`config.mk`:
```
export PLATFORM = ihp-sg13g2
export DESIGN_NAME = exception_redirect_ctrl
export DESIGN_NICKNAME = d
export VERILOG_FILES = /design/src/rtl/exception_redirect_ctrl_pkg.sv /design/src/rtl/exception_redirect_ctrl_counter.sv /design/src/rtl/exception_redirect_ctrl.sv
export SDC_FILE = /design/constraint.sdc
export NUM_CORES = 1
export LEC_CHECK = 0
export BUFFER_PORTS_ARGS = -buffer_cell sg13g2_buf_4
export CAP_MARGIN = 40
export CORE_MARGIN = 20
export CORE_UTILIZATION = 31
export CTS_BUF_LIST = sg13g2_buf_16
export DETAILED_ROUTE_END_ITERATION = 10
export HOLD_SLACK_MARGIN = 0.03
export SETUP_SLACK_MARGIN = 0.4
export SLEW_MARGIN = 20
export SYNTH_ARGS = -nofsm -noshare
export SYNTH_HDL_FRONTEND = slang
export SYNTH_HIERARCHICAL = 1
export SYNTH_SLANG_ARGS = --single-unit
```
`constraint.sdc`:
```
create_clock -name clk -period 1.1 [get_ports clk]
set_input_delay 0.11 -clock clk [delete_from_list [all_inputs] [get_ports clk]]
set_output_delay 0.11 -clock clk [all_outputs]
set_load 0.1 [all_outputs]
```
`src/rtl/exception_redirect_ctrl_pkg.sv`:
```
// Shared types and defaults for the exception redirect sequencer.
//   state_e              : recovery sequence states
//   FLUSH_CYCLES_DEF     : default flush hold length
//   MAX_OUTSTANDING_DEF  : default per-bus in-flight limit
package exception_redirect_ctrl_pkg;

    typedef enum logic [2:0] {
        IDLE,
        COMMIT,
        FLUSH,
        DRAIN,
        REDIRECT
    } state_e;

    localparam int FLUSH_CYCLES_DEF    = 2;
    localparam int MAX_OUTSTANDING_DEF = 4;

endpackage

```
`src/rtl/exception_redirect_ctrl_counter.sv`:
```
// Saturating in-flight transaction counter for one bus.
//   clk, rst : clock, async active-low reset
//   inc      : request accepted
//   dec      : response returned
//   count    : transactions currently in flight
//   err      : sticky over/underflow flag
module outstanding_counter #(
    parameter int MAX = 4,
    parameter int W   = 3
) (
    input  logic         clk,
    input  logic         rst,
    input  logic         inc,
    input  logic         dec,
    output logic [W-1:0] count,
    output logic         err
);

    // inc and dec together cancel; an illegal step holds the count and flags.
    always_ff @(posedge clk or negedge rst) begin
        if (!rst) begin
            count <= '0;
            err   <= 1'b0;
        end else if (inc && !dec) begin
            if (count == W'(MAX)) err   <= 1'b1;
            else                  count <= count + 1'b1;
        end else if (dec && !inc) begin
            if (count == '0) err   <= 1'b1;
            else             count <= count - 1'b1;
        end
    end

endmodule

```
`src/rtl/exception_redirect_ctrl.sv`:
```
// Exception / ERET recovery sequencer: commit CP0, flush, drain buses, redirect.
//   clk, rst             : clock, async active-low reset
//   exp_detect/is_eret   : one-cycle decision from the exception unit
//   exp_target           : redirect PC for that decision
//   ibus_*/dbus_*        : request-accept / response strobes per bus
//   redirect_ready       : fetch accepts redirect
//   exp_busy             : recovery in progress
//   cp0_commit(_eret)    : CP0 update strobe, ERET qualifier
//   pipe_stall/flush     : pipeline control
//   redirect_valid/pc    : handshake to fetch
//   exp_dropped          : sticky, decision arrived while busy
//   cnt_error            : sticky, outstanding counter over/underflow
module exception_redirect_ctrl
    import exception_redirect_ctrl_pkg::*;
#(
    parameter int FLUSH_CYCLES    = FLUSH_CYCLES_DEF,
    parameter int MAX_OUTSTANDING = MAX_OUTSTANDING_DEF,
    parameter int CNT_W           = $clog2(MAX_OUTSTANDING + 1)
) (
    input  logic        clk,
    input  logic        rst,
    input  logic        exp_detect,
    input  logic        exp_is_eret,
    input  logic [31:0] exp_target,
    input  logic        ibus_req_fire,
    input  logic        ibus_resp,
    input  logic        dbus_req_fire,
    input  logic        dbus_resp,
    input  logic        redirect_ready,
    output logic        exp_busy,
    output logic        cp0_commit,
    output logic        cp0_commit_eret,
    output logic        pipe_stall,
    output logic        pipe_flush,
    output logic        redirect_valid,
    output logic [31:0] redirect_pc,
    output logic        exp_dropped,
    output logic        cnt_error
);

    state_e             state, nxt_state;
    logic [3:0]         flush_cnt, flush_cnt_d;
    logic [31:0]        tgt_q;
    logic               eret_q;
    logic [CNT_W-1:0]   ibus_cnt, dbus_cnt;
    logic               ibus_err, dbus_err;

    outstanding_counter #(.MAX(MAX_OUTSTANDING), .W(CNT_W)) u_ibus_cnt (
        .clk(clk), .rst(rst), .inc(ibus_req_fire), .dec(ibus_resp),
        .count(ibus_cnt), .err(ibus_err)
    );

    outstanding_counter #(.MAX(MAX_OUTSTANDING), .W(CNT_W)) u_dbus_cnt (
        .clk(clk), .rst(rst), .inc(dbus_req_fire), .dec(dbus_resp),
        .count(dbus_cnt), .err(dbus_err)
    );

    always_ff @(posedge clk or negedge rst) begin
        if (!rst) begin
            state     <= IDLE;
            flush_cnt <= '0;
        end else begin
            state     <= nxt_state;
            flush_cnt <= flush_cnt_d;
        end
    end

    // Decision is captured only when accepted; anything arriving while
    // busy (including the cycle REDIRECT completes) is dropped and flagged.
    always_ff @(posedge clk or negedge rst) begin
        if (!rst) begin
            tgt_q       <= '0;
            eret_q      <= 1'b0;
            exp_dropped <= 1'b0;
        end else if (exp_detect) begin
            if (state == IDLE) begin
                tgt_q  <= exp_target;
                eret_q <= exp_is_eret;
            end else begin
                exp_dropped <= 1'b1;
            end
        end
    end

    always_comb begin
        nxt_state       = state;
        flush_cnt_d     = flush_cnt;
        exp_busy        = 1'b1;
        cp0_commit      = 1'b0;
        cp0_commit_eret = 1'b0;
        pipe_stall      = 1'b1;
        pipe_flush      = 1'b0;
        redirect_valid  = 1'b0;
        redirect_pc     = '0;
        case (state)
            IDLE: begin
                exp_busy   = 1'b0;
                pipe_stall = 1'b0;
                if (exp_detect) nxt_state = COMMIT;
            end
            COMMIT: begin
                cp0_commit      = 1'b1;
                cp0_commit_eret = eret_q;
                flush_cnt_d     = 4'(FLUSH_CYCLES - 1);
                nxt_state       = FLUSH;
            end
            FLUSH: begin
                pipe_flush = 1'b1;
                if (flush_cnt == '0) nxt_state   = DRAIN;
                else                 flush_cnt_d = flush_cnt - 1'b1;
            end
            DRAIN: begin
                // Registered counts: a final response lands one cycle later.
                if (ibus_cnt == '0 && dbus_cnt == '0) nxt_state = REDIRECT;
            end
            REDIRECT: begin
                redirect_valid = 1'b1;
                redirect_pc    = tgt_q;
                if (redirect_ready) nxt_state = IDLE;
            end
            default: nxt_state = IDLE;
        endcase
    end

    assign cnt_error = ibus_err | dbus_err;

endmodule

```
`ihp-sg13g2_excerpts/config.mk`:
```
# Excerpt of ihp-sg13g2/config.mk
# The design's config.mk overrides what is set with ?=.
export DONT_USE_CELLS += \
sg13g2_lgcp_1 \
sg13g2_sighold \
sg13g2_slgcp_1 \
sg13g2_dfrbp_2
export MIN_ROUTING_LAYER    ?= Metal2
export MAX_ROUTING_LAYER    ?= Metal5
```
`ihp-sg13g2_excerpts/tech.lef`:
```
# Excerpt of ihp-sg13g2/lef/sg13g2_tech.lef
LAYER Metal2
  TYPE ROUTING ;
  DIRECTION VERTICAL ;
  PITCH 0.48 ;
  WIDTH 0.20 ;
END Metal2
LAYER Metal3
  TYPE ROUTING ;
  DIRECTION HORIZONTAL ;
  PITCH 0.42 ;
  WIDTH 0.20 ;
END Metal3
LAYER Metal4
  TYPE ROUTING ;
  DIRECTION VERTICAL ;
  PITCH 0.48 ;
  WIDTH 0.20 ;
END Metal4
LAYER Metal5
  TYPE ROUTING ;
  DIRECTION HORIZONTAL ;
  PITCH 0.42 ;
  WIDTH 0.20 ;
END Metal5
# Excerpt of ihp-sg13g2/lef/sg13g2_stdcell.lef
SITE CoreSite
  CLASS CORE ;
  SIZE 0.48 BY 3.78 ;
END CoreSite
```
`ihp-sg13g2_excerpts/setRC.tcl`:
```
# Excerpt of ihp-sg13g2/setRC.tcl
# Resistance in kohm and capacitance in pF, per um of wire. Final timing uses extracted values instead.
set_layer_rc -layer Metal2 -resistance 2.53519E-03 -capacitance 1.69121E-04
set_layer_rc -layer Metal3 -resistance 1.54329E-03 -capacitance 1.82832E-04
set_layer_rc -layer Metal4 -resistance 6.31424E-04 -capacitance 1.66454E-04
set_layer_rc -layer Metal5 -resistance 6.84051E-04 -capacitance 8.57431E-05
set_wire_rc -signal -resistance 2.07259E-03 -capacitance 1.73072E-04
set_wire_rc -clock -resistance 2.48603E-03 -capacitance 1.44812E-04
```
`ihp-sg13g2_excerpts/cells.lib`:
```
/* Parts of the Liberty data used for synthesis and timing (excerpt, values as in the source).
   Cells: for some kinds of gate, the type with the most instances after synthesis of the first run.
   Some cells of the worst setup path after layout of the first run are included. Delay tables are
   given for some arcs of that path, cut to the rows and columns near its slews and loads. Further
   tables are examples, with their first few index points only. Other cells, attributes and tables
   are omitted. */
/* ihp-sg13g2/lib/sg13g2_stdcell_typ_1p20V_25C.lib */
library (sg13g2_stdcell_typ_1p20V_25C) {
  delay_model : table_lookup;
  capacitive_load_unit (1,pf);
  leakage_power_unit : "1pW";
  time_unit : "1ns";
  voltage_unit : "1V";
  nom_temperature : 25;
  nom_voltage : 1.2;
  operating_conditions (sg13g2_stdcell_typ_1p20V_25C) {
    process : 1;
    temperature : 25;
    voltage : 1.2;
  }
  lu_table_template (TIMING_DELAY_7x7ds1) {
    variable_1 : input_net_transition;
    variable_2 : total_output_net_capacitance;
  }
  power_lut_template (passive_POWER_7x1ds1) {
    variable_1 : input_transition_time;
  }
  cell (sg13g2_a21oi_1) {
    area : 9.072;
    cell_leakage_power : 114.477;
    pin (Y) {
      direction : "output";
      function : "!((A1*A2)+B1)";
    }
    pin (A1) {
      direction : "input";
      capacitance : 0.00301392;
    }
    pin (A2) {
      direction : "input";
      capacitance : 0.00304949;
    }
    pin (B1) {
      direction : "input";
      capacitance : 0.00287829;
    }
  }
  cell (sg13g2_and2_1) {
    area : 9.072;
    cell_leakage_power : 137.61;
    pin (X) {
      direction : "output";
      function : "(A*B)";
    }
    pin (A) {
      direction : "input";
      capacitance : 0.00254256;
    }
    pin (B) {
      direction : "input";
      capacitance : 0.00253612;
    }
  }
  cell (sg13g2_and2_2) {
    area : 10.8864;
    pin (X) {
      direction : "output";
      function : "(A*B)";
      timing () {
        related_pin : "A";
        timing_sense : positive_unate;
        timing_type : combinational;
        cell_rise (TIMING_DELAY_7x7ds1) {
          index_1 ("0.0186, 0.0966");
          index_2 ("0.001, 0.0468");
          values ( \
            "0.0820807, 0.159907", \
            "0.118442, 0.19711" \
          );
        }
      }
      timing () {
        related_pin : "B";
        timing_sense : positive_unate;
        timing_type : combinational;
        cell_rise (TIMING_DELAY_7x7ds1) {
          index_1 ("0.0186, 0.0966");
          index_2 ("0.001, 0.0468");
          values ( \
            "0.0863817, 0.164218", \
            "0.119986, 0.198528" \
          );
        }
      }
    }
    pin (A) {
      direction : "input";
      capacitance : 0.00253864;
    }
    pin (B) {
      direction : "input";
      capacitance : 0.00255322;
    }
  }
  cell (sg13g2_buf_16) {
    area : 45.36;
    pin (X) {
      direction : "output";
      function : "A";
      timing () {
        related_pin : "A";
        timing_sense : positive_unate;
        timing_type : combinational;
        cell_rise (TIMING_DELAY_7x7ds1) {
          index_1 ("0.0186, 0.0966");
          index_2 ("0.001, 0.3744, 0.624");
          values ( \
            "0.0559696, 0.129942, 0.174003", \
            "0.09361, 0.168776, 0.212744" \
          );
        }
      }
    }
    pin (A) {
      direction : "input";
      capacitance : 0.0170499;
    }
  }
  cell (sg13g2_buf_8) {
    area : 23.5872;
    pin (X) {
      direction : "output";
      function : "A";
      timing () {
        related_pin : "A";
        timing_sense : positive_unate;
        timing_type : combinational;
        cell_rise (TIMING_DELAY_7x7ds1) {
          index_1 ("0.0186, 0.0966");
          index_2 ("0.001, 0.1872, 0.312");
          values ( \
            "0.0558704, 0.128711, 0.172578", \
            "0.0936785, 0.167695, 0.211413" \
          );
        }
      }
    }
    pin (A) {
      direction : "input";
      capacitance : 0.00856578;
    }
  }
  cell (sg13g2_dfrbpq_1) {
    area : 48.9888;
    cell_leakage_power : 510.516;
    pin (Q) {
      direction : "output";
      function : "IQ";
    }
    pin (CLK) {
      direction : "input";
      capacitance : 0.00276968;
      internal_power () {
        rise_power (passive_POWER_7x1ds1) {
          index_1 ("0.0186, 0.0966, 0.174");
          values ( \
            "0.0110468, 0.0106605, 0.0106869" \
          );
        }
      }
    }
    pin (D) {
      direction : "input";
      capacitance : 0.00141962;
    }
    pin (RESET_B) {
      direction : "input";
      capacitance : 0.00508666;
    }
    ff (IQ,IQN) {
      clear : "RESET_B'";
      clocked_on : "CLK";
      next_state : "D";
    }
  }
  cell (sg13g2_dfrbpq_2) {
    area : 50.8032;
    pin (Q) {
      direction : "output";
      function : "IQ";
      timing () {
        related_pin : "CLK";
        timing_sense : non_unate;
        timing_type : rising_edge;
        cell_fall (TIMING_DELAY_7x7ds1) {
          index_1 ("0.0186, 0.0966, 0.174");
          index_2 ("0.001, 0.0468");
          values ( \
            "0.166796, 0.229169", \
            "0.204373, 0.266674", \
            "0.229688, 0.291984" \
          );
        }
      }
    }
    pin (CLK) {
      direction : "input";
      capacitance : 0.00277906;
    }
    pin (D) {
      direction : "input";
      capacitance : 0.00142328;
    }
    pin (RESET_B) {
      direction : "input";
      capacitance : 0.00513072;
    }
    ff (IQ,IQN) {
      clear : "RESET_B'";
      clocked_on : "CLK";
      next_state : "D";
    }
  }
  cell (sg13g2_mux2_1) {
    area : 18.144;
    cell_leakage_power : 246.339;
    pin (X) {
      direction : "output";
      function : "(!S*A0)+(S*A1)";
    }
    pin (A0) {
      direction : "input";
      capacitance : 0.00278055;
    }
    pin (A1) {
      direction : "input";
      capacitance : 0.00288461;
    }
    pin (S) {
      direction : "input";
      capacitance : 0.00505031;
    }
  }
  cell (sg13g2_nor2_2) {
    area : 10.8864;
    pin (Y) {
      direction : "output";
      function : "!(A+B)";
      timing () {
        related_pin : "A";
        timing_sense : negative_unate;
        timing_type : combinational;
        cell_rise (TIMING_DELAY_7x7ds1) {
          index_1 ("0.0186, 0.0966");
          index_2 ("0.001, 0.0234");
          values ( \
            "0.0393946, 0.106203", \
            "0.0627281, 0.136898" \
          );
        }
      }
    }
    pin (A) {
      direction : "input";
      capacitance : 0.00580332;
    }
    pin (B) {
      direction : "input";
      capacitance : 0.00560432;
    }
  }
}
```
# The excerpt's cells in the synthesized netlist of the first run
synth_cell_usage:
  columns: ["lib_cell", "n", "area_um2"]
  rows:
  - ["dfrbpq_1", 49, 2400.5]
  - ["and2_1", 38, 344.7]
  - ["mux2_1", 37, 671.3]
  - ["a21oi_1", 9, 81.6]
  - ["buf_16", 3, 136.1]
  - ["nor2_2", 1, 10.9]
  - ["other types (23)", 67, 687.6]
  - ["total", 204, 4332.7]

# Worst setup path after layout of the first run, arc by arc
# With extracted wires. A load is pins plus wire; the timer also models wire resistance, so a delay can differ from the table's value at that load.
layout_launch:
  kind: "reg-to-output"
  launch_clock_arrival_ns: 0.1592
layout_path_arcs:
  columns: ["lib_cell", "pins", "edges", "wire_delay_in_ns", "input_transition_ns", "load_pF", "arc_delay_ns", "t_out_ns"]
  rows:
  - ["dfrbpq_2", "CLK to Q", "rise to fall", 0.0000, 0.0241, 0.0177, 0.1921, 0.3512]
  - ["buf_1", "A to X", "fall to fall", 0.0002, 0.0399, 0.0074, 0.0775, 0.4289]
  - ["nor2_2", "A to Y", "fall to rise", 0.0001, 0.0324, 0.0169, 0.0917, 0.5206]
  - ["buf_8", "A to X", "rise to rise", 0.0002, 0.0878, 0.0159, 0.0953, 0.6162]
  - ["and2_2", "B to X", "rise to rise", 0.0002, 0.0245, 0.0076, 0.1001, 0.7165]
  - ["and2_2", "A to X", "rise to rise", 0.0001, 0.0339, 0.0203, 0.1219, 0.8385]
  - ["buf_16", "A to X", "rise to rise", 0.0003, 0.0574, 0.1025, 0.0944, 0.9331]
layout_capture:
  t_arrival_ns: 0.9344
  required_time_ns: 0.9900
  path_slack_ns: 0.0556

==> results of run 1 <==
-- cells in the mapped netlist --
library cell and n:
nor2_2 1, a21oi_1 9, buf_16 3, or3_1 1, and3_1 1, buf_1 4
and2_1 38, a221oi_1 5, nand4_1 1, buf_4 1, a21o_1 3, nor2b_1 3
nor3_1 2, dfrbpq_1 49, mux2_1 37, nand2b_1 4, xor2_1 2, a22oi_1 1
inv_1 6, mux2_2 2, o21ai_1 9, nand3b_1 1, nand2_1 1, or2_1 4
nor2b_2 4, nor4_1 3, buf_2 1, xnor2_1 2, nor2_1 6
-- critical path, cell delays in order, from the launching register on --
cell	delay, ns
dfrbpq_2	0.19
buf_1	0.08
nor2_2	0.09
buf_8	0.10
and2_2	0.10
and2_2	0.12
buf_16	0.09
-- power by group --
group / internal, µW / switching, µW
Sequential: 3440 / 346
Combinational: 1130 / 728
Clock: 1210 / 551
Total: 5780 / 1630
-- cells by family after synthesis --
| family | synth area share, % |
|---|---|
| flops | 55.40 |
| simple gates | 15.16 |
| xor+xnor | 1.340 |
| compound gates | 6.574 |
| buf+inv | 5.109 |
| mux | 16.42 |
-- sequential cells by signal, summed over array words and instances (netlist names) --
| name | flops |
|---|---|
| eret_q | 1 |
| u_ibus_cnt/count | 3 |
| tgt_q | 32 |
| u_dbus_cnt/err | 1 |
| u_dbus_cnt/count | 3 |
| state | 3 |
| exp_dropped | 1 |
| flush_cnt | 4 |
| u_ibus_cnt/err | 1 |
-- worst min path at each step --
stage                                     startpoint                         end  slack (ns)  cells after the start
after detailed placement  u_dbus_cnt/err$_DFFE_PN0P_  u_dbus_cnt/err$_DFFE_PN0P_        0.28                      1
after global routing                  redirect_ready        state[2]$_DFFE_PN0P_        0.12                      2
after global placement    u_dbus_cnt/err$_DFFE_PN0P_  u_dbus_cnt/err$_DFFE_PN0P_        0.28                      1
after CTS                             redirect_ready        state[2]$_DFFE_PN0P_        0.11                      2
after floorplan                       redirect_ready        state[2]$_DFFE_PN0P_        0.19                      1
final                                 redirect_ready        state[2]$_DFFE_PN0P_        0.11                      2
-- final cells by class --
cell class,instances,share of cell area (%)
clock inverters,7,0.5234
clock buffers,9,5.608
inverters,6,0.6231
multi-input cells,140,25.05
flip-flops and latches,49,33.18
repair buffers,131,35.02
-- through the flow --
step | hold WS (ns) | setup slack [ns] | area, µm² | TNS, ns
floorplan | 0.1916 | -0.08121 | 4529 | -0.1339
global placement | 0.2780 | 0.08464 | 5641 | 0
detailed placement | 0.2751 | 0.04404 | 5641 | 0
CTS | 0.1091 | 0.07134 | 7020 | 0
global route | 0.1176 | 0.0009999 | 7279 | 0
finish | 0.1126 | 0.05560 | 7279 | 0
-- placed cells by master, fill, tap and decap left out, drive strengths merged --
cell,count
inv,13
nand2,1
a22oi,1
nor3,2
a21oi,9
nand3b,1
a221oi,5
or2,4
and2,38
dfrbpq,49
xor2,2
nor4,3
nor2,7
o21ai,9
mux2,39
a21o,3
nand2b,4
nand4,1
or3,1
buf,140
and3,1
nor2b,7
xnor2,2
-- per-layer routing --
layer | wire (µm) | up-vias | global-route usage, %
Metal1 | - | 1014 | -
Metal5 | 0 | - | 0
Metal2 | 5485 | 817 | 13.19
Metal4 | 84 | 0 | 0
Metal3 | 3947 | 21 | 7.501
-- timing repair --
action | in CTS | in global routing
gates resized for setup | 82 | 19
setup buffers | 13 | 14
pin swaps | 7 | 10
endpoints found under the setup margin | 80 | 85
==> metrics.csv, run 1 <==
metric;value;unit
post-DR vias/cell;5.415;
FF-to-FF Start;state[1]$_DFFE_PN0P_;
pwr/cell area;1018;nW/µm²
hpwl dp;6762;µm
critical path required time;0.99;ns
number of DRC markers in iteration 0;98;
CP startpoint;state[1]$_DFFE_PN0P_;
crit path DAT;0.93;ns
fin crit period;1.044;ns
Layout area overhead;68.01;%
GRT Overall Usage;5.009;%
Tcrit/Tclk final;94.95;%
synth unique cells;29;
final hold vios;0;
TAP cells;0;
P_leak;0.4719;µW
clock root buffer;buf_16;
synthesized area;4333;µm²
total wire length;9517;µm
syn_nets;245;
register area;2415;µm²
CTS tree;built;
GRT overflow;0;
Post-CTS Hold Fix Bufs;0;
die height;158.2;µm
antenna-violating nets left;0;
Die Area;25040;µm²
Filler Cells Inserted;687;
Yosys reg bits;49;
Worst Hold Class;in2reg;
num rows;30;
Sink Count;49;
cell count of the worst reg-to-reg path;7;
ratio of cells with drive above 1 in the final layout;51.46;%
CP Launch Type;flip-flop;
maximum fanout along the worst path;4;
antenna violations before repair;0;
first-pass GRT wire length;13460;µm
Initial Util;32.49;%
fin cells;342;
placed insts;299;
Die Width;158.2;µm
deepest clock path buffer count;2;
max_slew headroom;91.49;%
Via Count;1852;
ANT cells;0;
PortBufs;80;
H-tree Lvls;3;
fin. max-slew vios;0;
TritonCTS buffer count;9;
Syn Area/Cell;21.24;µm²
largest net degree at the start of global routing;9;
worst-case vdd ir drop;36.40;mV
Critical R2R Capture;tgt_q[9]$_DFFE_PN0P_;
Crit. End Element;primary output;
Clock transition at path regs;0.02;ns
DR WL/cell;27.83;µm
Nets;378;
maximum clock rate;957.5;MHz
worst slew pin tran;0.2134;ns
overall power;7409;µW
outcome;finished, final reports clean;
RSZ-0062 raised after global routing;yes;
Max-Cap Viols;0;
pins over their fanout limit;0;
Core Area;13340;µm²
multi-input logic area;1823;µm²
drt drc;0;
Setup crit end;cp0_commit_eret;
DRT Pass-1 Iters;4;
sequential area share after synthesis;55.40;%
Register-to-Register Setup Slack;0.10;ns
vias in the first global route;1926;
Syn Inst Count;204;
top cell type's share of synthesized area;55.40;%
most area-hungry cell type in the Yosys netlist;dfrbpq_1;
clock skew;0.003114;ns
Routability Congestion;0.5025;
final core occ;54.58;%
# IOs;81;
synth top area cells;dfrbpq_1 (55%), mux2_1 (15%), and2_1 (8.0%), buf_16 (3.1%), a21oi_1 (1.9%);
Clk Latency, worst-skew pair;0.16;ns
crit path kind;reg2out;
Finish-stage setup viols;0;
Warnings, synthesis;5;
Power figures use the tool's default switching activity.
==> run 2: changes to the inputs <==
--- a/config.mk
+++ b/config.mk
@@ -7,11 +7,14 @@
 export LEC_CHECK = 0
 export BUFFER_PORTS_ARGS = -buffer_cell sg13g2_buf_4
 export CAP_MARGIN = 40
+export CELL_PAD_IN_SITES_DETAIL_PLACEMENT = 1
+export CELL_PAD_IN_SITES_GLOBAL_PLACEMENT = 1
 export CORE_MARGIN = 20
 export CORE_UTILIZATION = 31
 export CTS_BUF_LIST = sg13g2_buf_16
 export DETAILED_ROUTE_END_ITERATION = 10
 export HOLD_SLACK_MARGIN = 0.03
+export PLACE_DENSITY_LB_ADDON = 0.1
 export SETUP_SLACK_MARGIN = 0.4
 export SLEW_MARGIN = 20
 export SYNTH_ARGS = -nofsm -noshare
==> run 2 against run 1 <==
Against the previous run:
- combinational power down 10%
- fmax up 1.4%
- global-route usage up 0.31 points
- first-iteration DRC count down 16%
- sequential cell count unchanged
- register-to-register slack about the same
- critical endpoint is now redirect_pc[3]
- largest cell class is now registers
- largest power group unchanged
==> metrics.csv, run 2 (same netlist as run 1, synthesis figures left out) <==
metric;value;unit;change
H-tree Lvls;3;;unchanged
critical path required time;0.99;ns;about the same
hold_sp;redirect_ready;;
num rows;30;;unchanged
Via Count;1906;;+2.9%
Max-Cap Viols;0;;unchanged
Sink Count;49;;unchanged
P_int;5608;µW;-3.0%
CP startpoint;state[1]$_DFFE_PN0P_;;
antenna violations before repair;0;;unchanged
Reg power frac;52.5;%;+1.4 points
Core Area;13340;µm²;unchanged
largest net degree at the start of global routing;9;;unchanged
Routability Congestion;0.4858;;-3.3%
worst-case vdd ir drop;18.54;mV;-49%
Largest regs;tgt_q (32), flush_cnt (4);;
number of DRC markers in iteration 0;82;;-16%
sw frac;22.53;%;+0.59 points
pre-CTS WS;0.05978;ns;+0.01574 ns
maximum clock rate;971.0;MHz;+1.4%
post-DR vias/cell;5.557;;+2.6%
deepest clock path buffer count;2;;unchanged
antenna-violating nets left;0;;unchanged
NetSw;1631;µW;+0.32%
Largest Register;tgt_q;;
fin. max-slew vios;0;;unchanged
pins over their fanout limit;0;;unchanged
first-pass GRT wire length;14520;µm;+7.8%
TritonCTS buffer count;9;;unchanged
outcome;finished, final reports clean;;
Nets;379;;+0.26%
Clock Power Share;24.4;%;+0.7 points
Die Width;158.2;µm;unchanged
Clk Latency, worst-skew pair;0.16;ns;about the same
Initial Util;32.49;%;unchanged
CTS tree;built;;
Layout area overhead;62.48;%;
DRT Pass-1 Iters;4;;unchanged
vias in the first global route;2051;;+6.5%
Worst Hold Class;in2reg;;
Final WS setup;0.07017;ns;+0.01456 ns
commonest cells after routing, fill and taps aside;buf_4 (43), buf_8 (43), dfrbpq_1 (42), mux2_1 (37), and2_2 (34);;
total wire length;10110;µm;+6.2%
FF-to-FF Start;state[1]$_DFFE_PN0P_;;
Finish-stage setup viols;0;;unchanged
fin crit period;1.030;ns;-0.01456 ns
overall power;7239;µW;-2.3%
Comb power frac;23.1;%;-2.0 points
Post-CTS Hold Fix Bufs;0;;unchanged
final core occ;52.79;%;-1.8 points
Clock transition at path regs;0.02;ns;about the same
pwr/cell area;1028;nW/µm²;+1.0%
ratio of cells with drive above 1 in the final layout;49.27;%;-2.2 points
GRT Overall Usage;5.321;%;+0.31 points
clock root buffer;buf_16;;
TAP cells;0;;unchanged
DR WL/cell;29.47;µm;+5.9%
Crit. End Element;primary output;;
final hold vios;0;;unchanged
ANT cells;0;;unchanged
die height;158.2;µm;unchanged
worst slew pin tran;0.2312;ns;+0.01783 ns
hpwl dp;7413;µm;+9.6%
max reg flops;32;;unchanged
P_leak;0.4502;µW;-4.6%
Tcrit/Tclk final;93.62;%;-1.3 points
setup TNS;0;ns;unchanged
GRT overflow;0;;unchanged
# IOs;81;;unchanged
crit path kind;reg2out;;
maximum fanout along the worst path;8;;+4
max_slew headroom;90.78;%;-0.71 points
clock skew;0.002393;ns;-0.0007212 ns
RSZ-0062 raised after global routing;yes;;
PortBufs;80;;unchanged
CP Launch Type;flip-flop;;
Die Area;25040;µm²;unchanged
crit path DAT;0.92;ns;about the same
drt drc;0;;unchanged
[run 2: changes by cell type in the layout (fill, tap and decap cells not counted), sizes merged]
cell  delta
buf      +1
[run 2: cell type report]
cell class	instances	area [µm²]
fill	815	6296
timing repair buffer	132	2292
sequential	49	2413
inverter	6	61.69
clock inverter	7	38.10
clock buffer	9	408.2
multi-input combinational	140	1827
[run 2: critical path: stages, from the launching register on]
cell and delay (ns):
dfrbpq_2 0.20, nor2_2 0.07, nand2_2 0.07, buf_8 0.10, inv_16 0.04, buf_16 0.07, and2_2 0.12, buf_16 0.10
[run 2: worst paths after layout]
kind / endpoint / slack, ns / cells after the start
min: state[2]$_DFFE_PN0P_ / 0.11 / 2
max reg2reg: state[2]$_DFFE_PN0P_ / 0.09 / 10
min reg2reg: exp_dropped$_DFFE_PN0P_ / 0.29 / 1
min in group asynchronous: tgt_q[15]$_DFFE_PN0P_ / 0.14 / 1
max: redirect_pc[3] / 0.07 / 7
max in group asynchronous: tgt_q[3]$_DFFE_PN0P_ / 0.58 / 3
[run 2: metal layers]
metal	vias up	wire length (µm)	global-route usage (%)
Metal5	-	0	0
Metal4	0	62	0
Metal3	11	4123	7.787
Metal2	878	5923	14.25
Metal1	1017	-	-
[run 2: what timing repair did]
action	in CTS	in global routing
endpoints found under the setup margin	80	85
gates resized for setup	69	24
setup buffers	20	10
pin swaps	9	5
[run 2: through the flow]
step / hold slack (ns) / cells / cell area, µm²
detailed placement: 0.2812 / 297 / 5585
global route: 0.1184 / 343 / 7040
floorplan: 0.1916 / 204 / 4529
global placement: 0.2763 / 297 / 5585
finish: 0.1134 / 343 / 7040
CTS: 0.1142 / 333 / 6715
[run 2: power groups by stage]
stage               sequential [µW]  combinational [µW]  clock, µW
floorplan                      3690                1080          0
global placement               3800                1310          0
detailed placement             3810                1320          0
CTS                            3790                1540       1800
global route                   3880                1790       1860
finish                         3800                1670       1770
==> run 3: changes to the inputs <==
--- a/config.mk
+++ b/config.mk
@@ -10,7 +10,7 @@
 export CELL_PAD_IN_SITES_DETAIL_PLACEMENT = 1
 export CELL_PAD_IN_SITES_GLOBAL_PLACEMENT = 1
 export CORE_MARGIN = 20
-export CORE_UTILIZATION = 31
+export CORE_UTILIZATION = 35
 export CTS_BUF_LIST = sg13g2_buf_16
 export DETAILED_ROUTE_END_ITERATION = 10
 export HOLD_SLACK_MARGIN = 0.03
==> constraint.sdc (replaced) <==
create_clock -name clk -period 0.9 [get_ports clk]
set_input_delay 0.09 -clock clk [delete_from_list [all_inputs] [get_ports clk]]
set_output_delay 0.09 -clock clk [all_outputs]
set_load 0.1 [all_outputs]
==> run 3 against run 2 <==
Against the previous run:
- the run now ends with setup timing unresolved
- global-route usage up 0.60 points
- count of clock-buffer cells in the layout unchanged
- sequential cell count unchanged
- clock skew about the same
- worst setup slack worse by 0.19 ns
- critical path depth down 1
- total power up 28%
- wire length down 3.6%
- via count down 1.0%
- combinational power up 51%
- highest routed layer unchanged
==> metrics.csv, run 3 (same netlist as run 1, synthesis figures left out) <==
metric;value;unit;change
Worst Hold Class;in2reg;;
Routability Congestion;0.5555;;+14%
Tcrit/Tclk final;113.2;%;
DRT Pass-1 Iters;4;;unchanged
num rows;28;;-6.7%
commonest cells after routing, fill and taps aside;buf_8 (46), buf_4 (43), dfrbpq_1 (39), mux2_1 (37), and2_2 (34);;
number of DRC markers in iteration 0;84;;+2.4%
worst slew pin tran;0.2394;ns;+0.008203 ns
Initial Util;36.92;%;+4.4 points
antenna-violating nets left;0;;unchanged
crit path kind;reg2out;;
placed cell areas;5708;µm²;+2.2%
CTS tree;built;;
worst-case vdd ir drop;24.11;mV;+30%
max reg flops;32;;unchanged
Metal4 routed WL;60;µm;-3.2%
PortBufs;80;;unchanged
Largest Register;tgt_q;;
GRT overflow;0;;unchanged
hold depth;2;;unchanged
total wire length;9743;µm;-3.6%
clock root buffer;buf_16;;
final hold vios;0;;unchanged
drt drc;0;;unchanged
antenna violations before repair;0;;unchanged
Nets;384;;+1.3%
TAP cells;0;;unchanged
DR WL/cell;28.00;µm;-5.0%
Clock transition at path regs;0.02;ns;about the same
Post-CTS Hold Fix Bufs;0;;unchanged
first-pass GRT wire length;15150;µm;+4.4%
clock skew;0.002883;ns;+0.0004901 ns
cell count of the worst reg-to-reg path;7;;-3
maximum fanout along the worst path;3;;-5
Via Count;1887;;-1.0%
largest net degree at the start of global routing;9;;unchanged
pwr/cell area;1244;nW/µm²;+21%
Core Area;11740;µm²;-12%
Die Area;22880;µm²;-8.6%
top sig layer;Metal4;;
most common cell after layout, fill and taps aside;buf_8;;
RSZ-0062 raised after global routing;yes;;
setup TNS;-4.845;ns;-4.845 ns
Post-Layout Inst Area;7421;µm²;+5.4%
CP Launch Type;flip-flop;;
Finish-stage setup viols;72;;+72
P_leak;0.3341;µW;-26%
Final WS setup;-0.1188;ns;-0.1890 ns
Max-Cap Viols;0;;unchanged
Metal2 Wirelength;5876;µm;-0.79%
die height;151.3;µm;-4.4%
Sink Count;49;;unchanged
outcome;finished, violations left;;
TritonCTS buffer count;9;;unchanged
violated checks;setup timing;;
ANT cells;0;;unchanged
Crit. End Element;primary output;;
H-tree Lvls;3;;unchanged
fin. max-slew vios;0;;unchanged
deepest clock path buffer count;2;;unchanged
ratio of cells with drive above 1 in the final layout;53.16;%;+3.9 points
maximum clock rate;981.6;MHz;
Die Width;151.3;µm;-4.4%
pins over their fanout limit;0;;unchanged
critical path required time;0.81;ns;-0.18 ns
# IOs;81;;unchanged
hpwl dp;7156;µm;-3.5%
Layout area overhead;71.27;%;
GRT Overall Usage;5.918;%;+0.60 points
max_slew headroom;90.45;%;-0.33 points
Clk Latency, worst-skew pair;0.16;ns;about the same
crit path DAT;0.93;ns;about the same
Largest regs;tgt_q (32), flush_cnt (4);;
post-DR vias/cell;5.422;;-2.4%
vias in the first global route;2128;;+3.8%
fin crit period;1.019;ns;
Metal3 wire length;3806;µm;-7.7%
[run 3: cell types whose count changed in the layout (fill, tap and decap cells not counted), sizes merged]
cell / before / now
buf: 141 / 146
[run 3: area by class of cell]
class,count,area [µm²]
Clock inverter,7,38.10
Multi-Input combinational cell,140,1838
Inverter,6,38.10
Sequential cell,49,2419
Fill cell,658,4315
Timing Repair Buffer,137,2680
Clock buffer,9,408.2
[run 3: repair_timing]
item	in CTS	in global routing
setup endpoints to repair	89	89
setup buffers	22	5
hold endpoints to repair	0	0
resized for setup	91	16
pin swaps	11	10
[run 3: power breakdown]
part           switching [µW]  total [µW]  internal (µW)
clock                     657        2130           1480
combinational            1000        2520           1520
sequential                364        4580           4210
total                    2030        9230           7210
[run 3: worst paths after layout]
check	startpoint	to	slack [ns]
max reg2reg	state[1]$_DFFE_PN0P_	tgt_q[30]$_DFFE_PN0P_	-0.08
min	redirect_ready	state[2]$_DFFE_PN0P_	0.09
min in group asynchronous	rst	tgt_q[16]$_DFFE_PN0P_	0.14
min reg2reg	u_dbus_cnt/err$_DFFE_PN0P_	u_dbus_cnt/err$_DFFE_PN0P_	0.28
max	state[1]$_DFFE_PN0P_	cp0_commit_eret	-0.12
max in group asynchronous	rst	tgt_q[0]$_DFFE_PN0P_	0.45
[run 3: per-stage QoR]
step | worst slack (ns) | total power, µW | hold slack (ns) | cells | util, %
floorplan | -0.2611 | 5853 | 0.1716 | 204 | -
global placement | -0.03356 | 6290 | 0.2544 | 305 | 48.64
detailed placement | -0.07404 | 6345 | 0.2581 | 305 | 48.64
CTS | -0.1100 | 9064 | 0.08576 | 343 | 60.85
global route | -0.1677 | 9605 | 0.09458 | 348 | 63.23
finish | -0.1188 | 9235 | 0.09211 | 348 | 63.23
[run 3: critical path, cell delays in order, from the launching register on]
cell and delay [ns]:
dfrbpq_2 0.18, buf_1 0.07, nor2_2 0.08, buf_8 0.09, and2_2 0.11, and2_2 0.13
buf_16 0.10
[run 3: layer usage]
layer | track usage (%) | vias to the layer above
Metal5 | 0 | -
Metal4 | 0 | 0
Metal2 | 16.03 | 845
Metal3 | 8.561 | 14
Metal1 | - | 1028
